## src/rtl/demux1to2_pipe.sv

```systemverilog
// Registered 1-to-2 stream demultiplexer: one valid/ready input stream steered by
// in_sel into two independent DEPTH-entry FIFO channels with their own backpressure.
module demux1to2_pipe #(
  parameter int n     = 32,
  parameter int DEPTH = 2
) (
  input  logic                         clk,
  input  logic                         reset_n,
  input  logic                         in_valid,
  output logic                         in_ready,
  input  logic                         in_sel,
  input  logic [n-1:0]                 in_data,
  output logic                         out0_valid,
  input  logic                         out0_ready,
  output logic [n-1:0]                 out0_data,
  output logic [$clog2(DEPTH+1)-1:0]   out0_count,
  output logic                         out1_valid,
  input  logic                         out1_ready,
  output logic [n-1:0]                 out1_data,
  output logic [$clog2(DEPTH+1)-1:0]   out1_count
);

  localparam int PW = $clog2(DEPTH);
  localparam int CW = $clog2(DEPTH + 1);

  logic [1:0]    full;
  logic [1:0]    valid;
  logic [1:0]    push;
  logic [1:0]    pop;
  logic [1:0]    rdy;
  logic [n-1:0]  head [2];
  logic [CW-1:0] cnt  [2];

  // Acceptance looks only at the selected channel's occupancy; a pop in the
  // same cycle does not free a slot until the following cycle.
  assign in_ready = ~full[in_sel];
  assign rdy      = {out1_ready, out0_ready};

  for (genvar k = 0; k < 2; k++) begin : g_ch
    logic [n-1:0]  mem [DEPTH];
    logic [PW-1:0] rd_ptr;
    logic [PW-1:0] wr_ptr;
    logic [CW-1:0] count;

    assign full[k]  = (count == CW'(DEPTH));
    assign valid[k] = (count != '0);
    assign push[k]  = in_valid & in_ready & (in_sel == 1'(k));
    assign pop[k]   = valid[k] & rdy[k];
    assign head[k]  = mem[rd_ptr];
    assign cnt[k]   = count;

    // NOTE: storage is cleared by reset as well so a freshly reset channel
    // presents zero data rather than stale words.
    always_ff @(posedge clk or negedge reset_n) begin
      if (!reset_n) begin
        rd_ptr <= '0;
        wr_ptr <= '0;
        count  <= '0;
        for (int i = 0; i < DEPTH; i++) mem[i] <= '0;
      end else begin
        // NOTE: non-blocking assignments keep every register update based on
        // the pre-edge values, so pointer, count and storage stay coherent.
        if (push[k]) begin
          mem[wr_ptr] <= in_data;
          wr_ptr      <= wr_ptr + PW'(1);
        end
        if (pop[k]) rd_ptr <= rd_ptr + PW'(1);
        case ({push[k], pop[k]})
          2'b10:   count <= count + CW'(1);
          2'b01:   count <= count - CW'(1);
          default: count <= count;
        endcase
      end
    end
  end

  assign out0_valid = valid[0];
  assign out1_valid = valid[1];
  assign out0_data  = head[0];
  assign out1_data  = head[1];
  assign out0_count = cnt[0];
  assign out1_count = cnt[1];

endmodule
```

## config.mk

```make
export PLATFORM = ihp-sg13g2
export DESIGN_NAME = demux1to2_pipe
export DESIGN_NICKNAME = d
export VERILOG_FILES = /design/src/rtl/demux1to2_pipe.sv
export SDC_FILE = /design/constraint.sdc
export NUM_CORES = 1
export LEC_CHECK = 0
export BUFFER_PORTS_ARGS = -buffer_cell sg13g2_buf_4
export CORE_ASPECT_RATIO = 1.5
export CORE_UTILIZATION = 35
export DETAILED_ROUTE_END_ITERATION = 8
export HOLD_SLACK_MARGIN = 0.12
export PLACE_DENSITY_LB_ADDON = 0.2
export SETUP_SLACK_MARGIN = 0.15
export SYNTH_ARGS = -nofsm -noshare
export SYNTH_HDL_FRONTEND = slang
export SYNTH_SLANG_ARGS = --single-unit
```

## constraint.sdc

```tcl
create_clock -name clk -period 1.3 [get_ports clk]
set_clock_uncertainty 0.2 [all_clocks]
set_input_delay 0.39 -clock clk [delete_from_list [all_inputs] [get_ports clk]]
set_output_delay 0.39 -clock clk [all_outputs]
set_load 0.05 [all_outputs]
```

### Yosys cells after proc, flatten, opt, wreduce, memory -nomap -nowiden

Index checks and enable logic that the tools add are counted.

* register bits after elaboration: 136
* output and inout bits: 71
* logic and storage cells: 64

* add/subtract/negate cells: 8
* order comparisons: 7
* eq/ne operators: 6
* multiplexer cells: 16
* bitwise logic cells: 11
* reductions and logical operators: 6

Operators by type and width (count)
* $mux 32: 8
* $bwmux 64: 2
* $demux 32 s1: 2
* $eq 2x2->1 const B: 4
* $ge 2x2->1 const B: 4
* $not 1->2: 4
* $pmux 2 s2: 2
* $reduce_bool 2->1: 4
* $and 1x1->1: 5
* $add 1x1->1 const B: 4
* $add 2x1->2 const B: 2
* $eq 2x1->1 const B: 2
* $lt 2x1->1 const B: 2
* $sub 2x1->2 const B: 2
* $logic_and 1x1->1: 2
* $lt 1x2->1 const B: 1
* $mux 1: 2
* $not 1->1: 2

### Longest topological paths before layout

* word-level depth: 8
* gate-level depth with buffers: 6

### Worst setup path before layout

OpenSTA, ideal clock, no wires.

* path kind: flip-flop to output port
* from: reg g_ch[0].count[0] (netlist: out0_count[0])
* to: out in_ready
* arrival: 0.935 ns
* required time: 0.710 ns
* path slack: -0.225 ns
* stages on the path, launching flop included: 5
* path through: dfrbpq_1 buf_16 nand2b_2 nor2_1 a21oi_1

* cells in the longest elaborated chain, start to end: 4

Ends and longest elaborated chain
* start, declared: line 43 `logic [CW-1:0] count;`
* start signal, assigned: line 69 `2'b10: count <= count + CW'(1);`
* start signal, assigned: line 70 `2'b01: count <= count - CW'(1);`
* start signal, assigned: line 71 `default: count <= count;`
* $eq 2x2->1: line 45 `assign full[k] = (count == CW'(DEPTH));`
* $mux 1 (not written as such) (2 in a row): line 36 `assign in_ready = ~full[in_sel];`
* $not 1->1: line 36
* end, declared: line 10 `output logic in_ready,`

No other way between the ends. The select of a mux whose other input is x is not followed.

### Final worst setup path

* from: reg g_ch[0].rd_ptr
* to: out out0_data[24]

* cells in the longest elaborated chain, start to end: 4

Ends and longest elaborated chain
* start, declared: line 41 `logic [PW-1:0] rd_ptr;`
* start signal, assigned: line 67 `if (pop[k]) rd_ptr <= rd_ptr + PW'(1);`
* $not 1->2 (not written as such): line 49 `assign head[k] = mem[rd_ptr];`
* $mux 32 (not written as such) (3 in a row): line 49
* end, declared: line 15 `output logic [n-1:0] out0_data,`

No other way between the ends. The select of a mux whose other input is x is not followed.

==> impl_metrics.ini <==
[route]
drt-metal2-wl_um = 13100
drc = 0
wl_per_cell_um = 31.9
wl_metal3_um = 9560
viasPerCell = 5.69
wl_metal4_um = 150
drtIter0Drc = 117
first_pass_iters = 4
final_antenna_net_count = 0
routed_wl_um = 22800
vias = 4060

[timing]
hold_viol = 0
maxSlewViolCount = 0
min_period_over_period_pct = 125
finalSetupViolCount = 129
rsz0062_at_grt = yes
slew_headroom_pct = 93.2
worst_pin_slew_ns = 0.170
min_period_ns = 1.63
fmax_mhz = 615
drv_fanout = 1
setup-tns-final_ns = -21.75
final.setup.worst_slack_ns = -0.326

[synth]
synth_top_area_share_pct = 58.9
ys.flop_type = dfrbpq_1
synthSimpleGateAreaFrac_pct = 2.33
synth.mux.area_fraction_pct = 31.3
ys_seq_area_share_pct = 58.9
syn_nets = 435
synthXorXnorAreaFrac_pct = 0.257
ys_types = 25
yosys-top-cells-count = mux2_1 (193), dfrbpq_1 (136), buf_16 (10)
synth_top_cell_by_area = dfrbpq_1
yosysWarnings = 1
syn_area_um2 = 11300
synthCells = 397
synth_compound_area_share_pct = 0.995
yosys.cell_count.top_type = mux2_1
ys_ff_latch = 136
synth_comb_area_leader = multiplexers
synthTopCellsByArea = dfrbpq_1 (59%), mux2_1 (31%), buf_16 (4.0%)
syn_avg_cell_area_um2 = 28.5

[hold_path]
hp-class = register to register
hp-start = g_ch[0].mem[25]

[pwr]
powerDensity_nw_per_um2 = 1410
swShare_pct = 26.6
p_int_w = 0.0185
combPwrFrac_pct = 43.9
p_clk_share_pct = 20.6
netSwitchingPower_w = 0.00672
power.leakage_nw = 1080
ir_worst_vdd_v = 0.0106
seqPwrFrac_pct = 35.5

[global_route]
grt_overflow = 0
grt_use_total_pct = 6.74
grt_pass1_vias = 4683
grt_first_pass_wirelength_um = 35000
grt_start_max_net_pins = 17
antenna_found_initial = 0

[finish]
drive_gt1_share_pct = 42.9
nFillCells = 1551
nNetsFinal = 746
multiInputGateArea_um2 = 4060
post-route-cell-area_um2 = 17800
regArea_um2 = 6670
final_cells = 714
area_growth_syn_to_layout_pct = 57.8
fin_util_pct = 56.6
diodes = 0

[floorplanning]
n_tap_cell = 0
initial_core_util_pct = 35.8
die_w_um = 182
die-area_um2 = 46400
die_height_um = 255
coreArea_um2 = 31500
ios = 109
rows = 57

[clocking]
clockBufferDepth = 3
htree_levels = 5
cts-root-buf = buf_8
insertion_delay_ns = 0.36
cts_sinks = 136
path_clk_slew_ns = 0.03
numCtsBuffers = 49
cts_tree = built

[place]
dp.cells = 549
portBuffers = 108
dpl.hpwl_um = 15600
placed_area_um2 = 13600
post-place-ws_ns = -0.131
place_congestion = 0.510

[run_status]
violations = fanout limit, setup timing
outcome = finished with violations

[worst_setup_path]
cp_slowest_stage_delay_ns = 0.20
cp_slowest_cell = dfrbpq_2
cp_data_arrival_time_ns = 1.04
path_class = register to output port
worstPathMaxFanout = 8
crit_start = g_ch[0].rd_ptr
cpMostUsedCell = buf_8
crit_path_cell_trace = buf_8, buf_16, mux2_2, buf_8
worstSetupEndpointType = output port
reg2reg_from = out1_count[1]
worst_ep_required_time_ns = 0.71
startpoint_type = register

[run]
cap_violations = 0
==> worst max-delay path, delay by kind of cell (launching register included) <==
family / cells / cell delay [ns]
buffers and inverters: 3 / 0.28
multiplexers: 1 / 0.19
flip-flops: 1 / 0.20
==> timing repair <==
item / 4_1_cts / 5_1_grt
hold endpoints to repair: 134 / 0
endpoints found under the setup margin: 154 / 200
pin swaps: 3 / 2
gates resized for setup: 113 / 17
setup buffers: 29 / 16
hold buffers: 63 / 0
==> final cells by class <==
cell class	count	area share (%)
Sequential cell	136	37.4
Clock inverter	8	0.244
Inverter	2	0.0610
Timing Repair Buffer	285	31.1
Clock buffer	49	8.43
Multi-Input combinational cell	234	22.8
==> state kept, by name (all words and copies together), names as in the netlist <==
register / cells
out1_count: 2
g_ch.wr_ptr: 2
out0_count: 2
g_ch.mem: 128
g_ch.rd_ptr: 2
==> per-stage QoR <==
stage | hold slack, ns | power, W
after CTS | 0.120 | 0.0252
after detailed placement | 0.109 | 0.0175
after global placement | 0.108 | 0.0174
after floorplan | 0.0982 | 0.0148
final | 0.114 | 0.0252
after global routing | 0.123 | 0.0262
==> final timing paths <==
kind	to	slack, ns	cells after the start
worst min-delay path	g_ch[0].mem[25]	0.11	1
worst max register to register	g_ch[1].mem[12]	-0.08	8
worst max-delay path	out0_data[24]	-0.33	4
min in group asynchronous	g_ch[1].mem[18]	0.17	2
worst min register to register	g_ch[0].mem[25]	0.11	1
max in group asynchronous	out1_count[0]	0.47	3
==> layer usage <==
metal   share of wire (%)  track usage (%)  vias to the layer above
Metal5                  0                0                        -
Metal4               0.66                0                        0
Metal3                 42             10.1                       11
Metal2                 57             17.7                     1879
Metal1                  -                -                     2170
==> cell usage in the layout, fill, tap and decap left out <==
master / count
a21o_1: 1
a21oi_1: 2
a21oi_2: 1
and2_1: 3
buf_1: 44
buf_16: 44
buf_2: 16
buf_4: 41
buf_8: 126
dfrbpq_1: 130
dfrbpq_2: 6
dlygate4sd3_1: 63
inv_1: 10
mux2_1: 133
mux2_2: 62
nand2_1: 3
nand2_2: 1
nand2b_1: 3
nand2b_2: 2
nand3_1: 1
nand3b_1: 1
nor2_2: 1
nor2b_1: 3
nor2b_2: 3
nor3_2: 2
o21ai_1: 8
or2_1: 1
or2_2: 1
xnor2_1: 2
==> power groups by stage <==
stage / registers, W / logic (W) / clock network, W
detailed placement: 0.00903 / 0.00844 / 0
floorplan: 0.00881 / 0.00596 / 0
CTS: 0.00896 / 0.0110 / 0.00525
global route: 0.00913 / 0.0116 / 0.00545
finish: 0.00895 / 0.0111 / 0.00519
global placement: 0.00896 / 0.00843 / 0
==> cells by family after synthesis <==
group / Yosys count
flops: 136
buf+inv: 27
mux: 195
simple gates: 25
compound gates: 12
xor+xnor: 2
No activity file was read; power rests on OpenSTA's default activity.
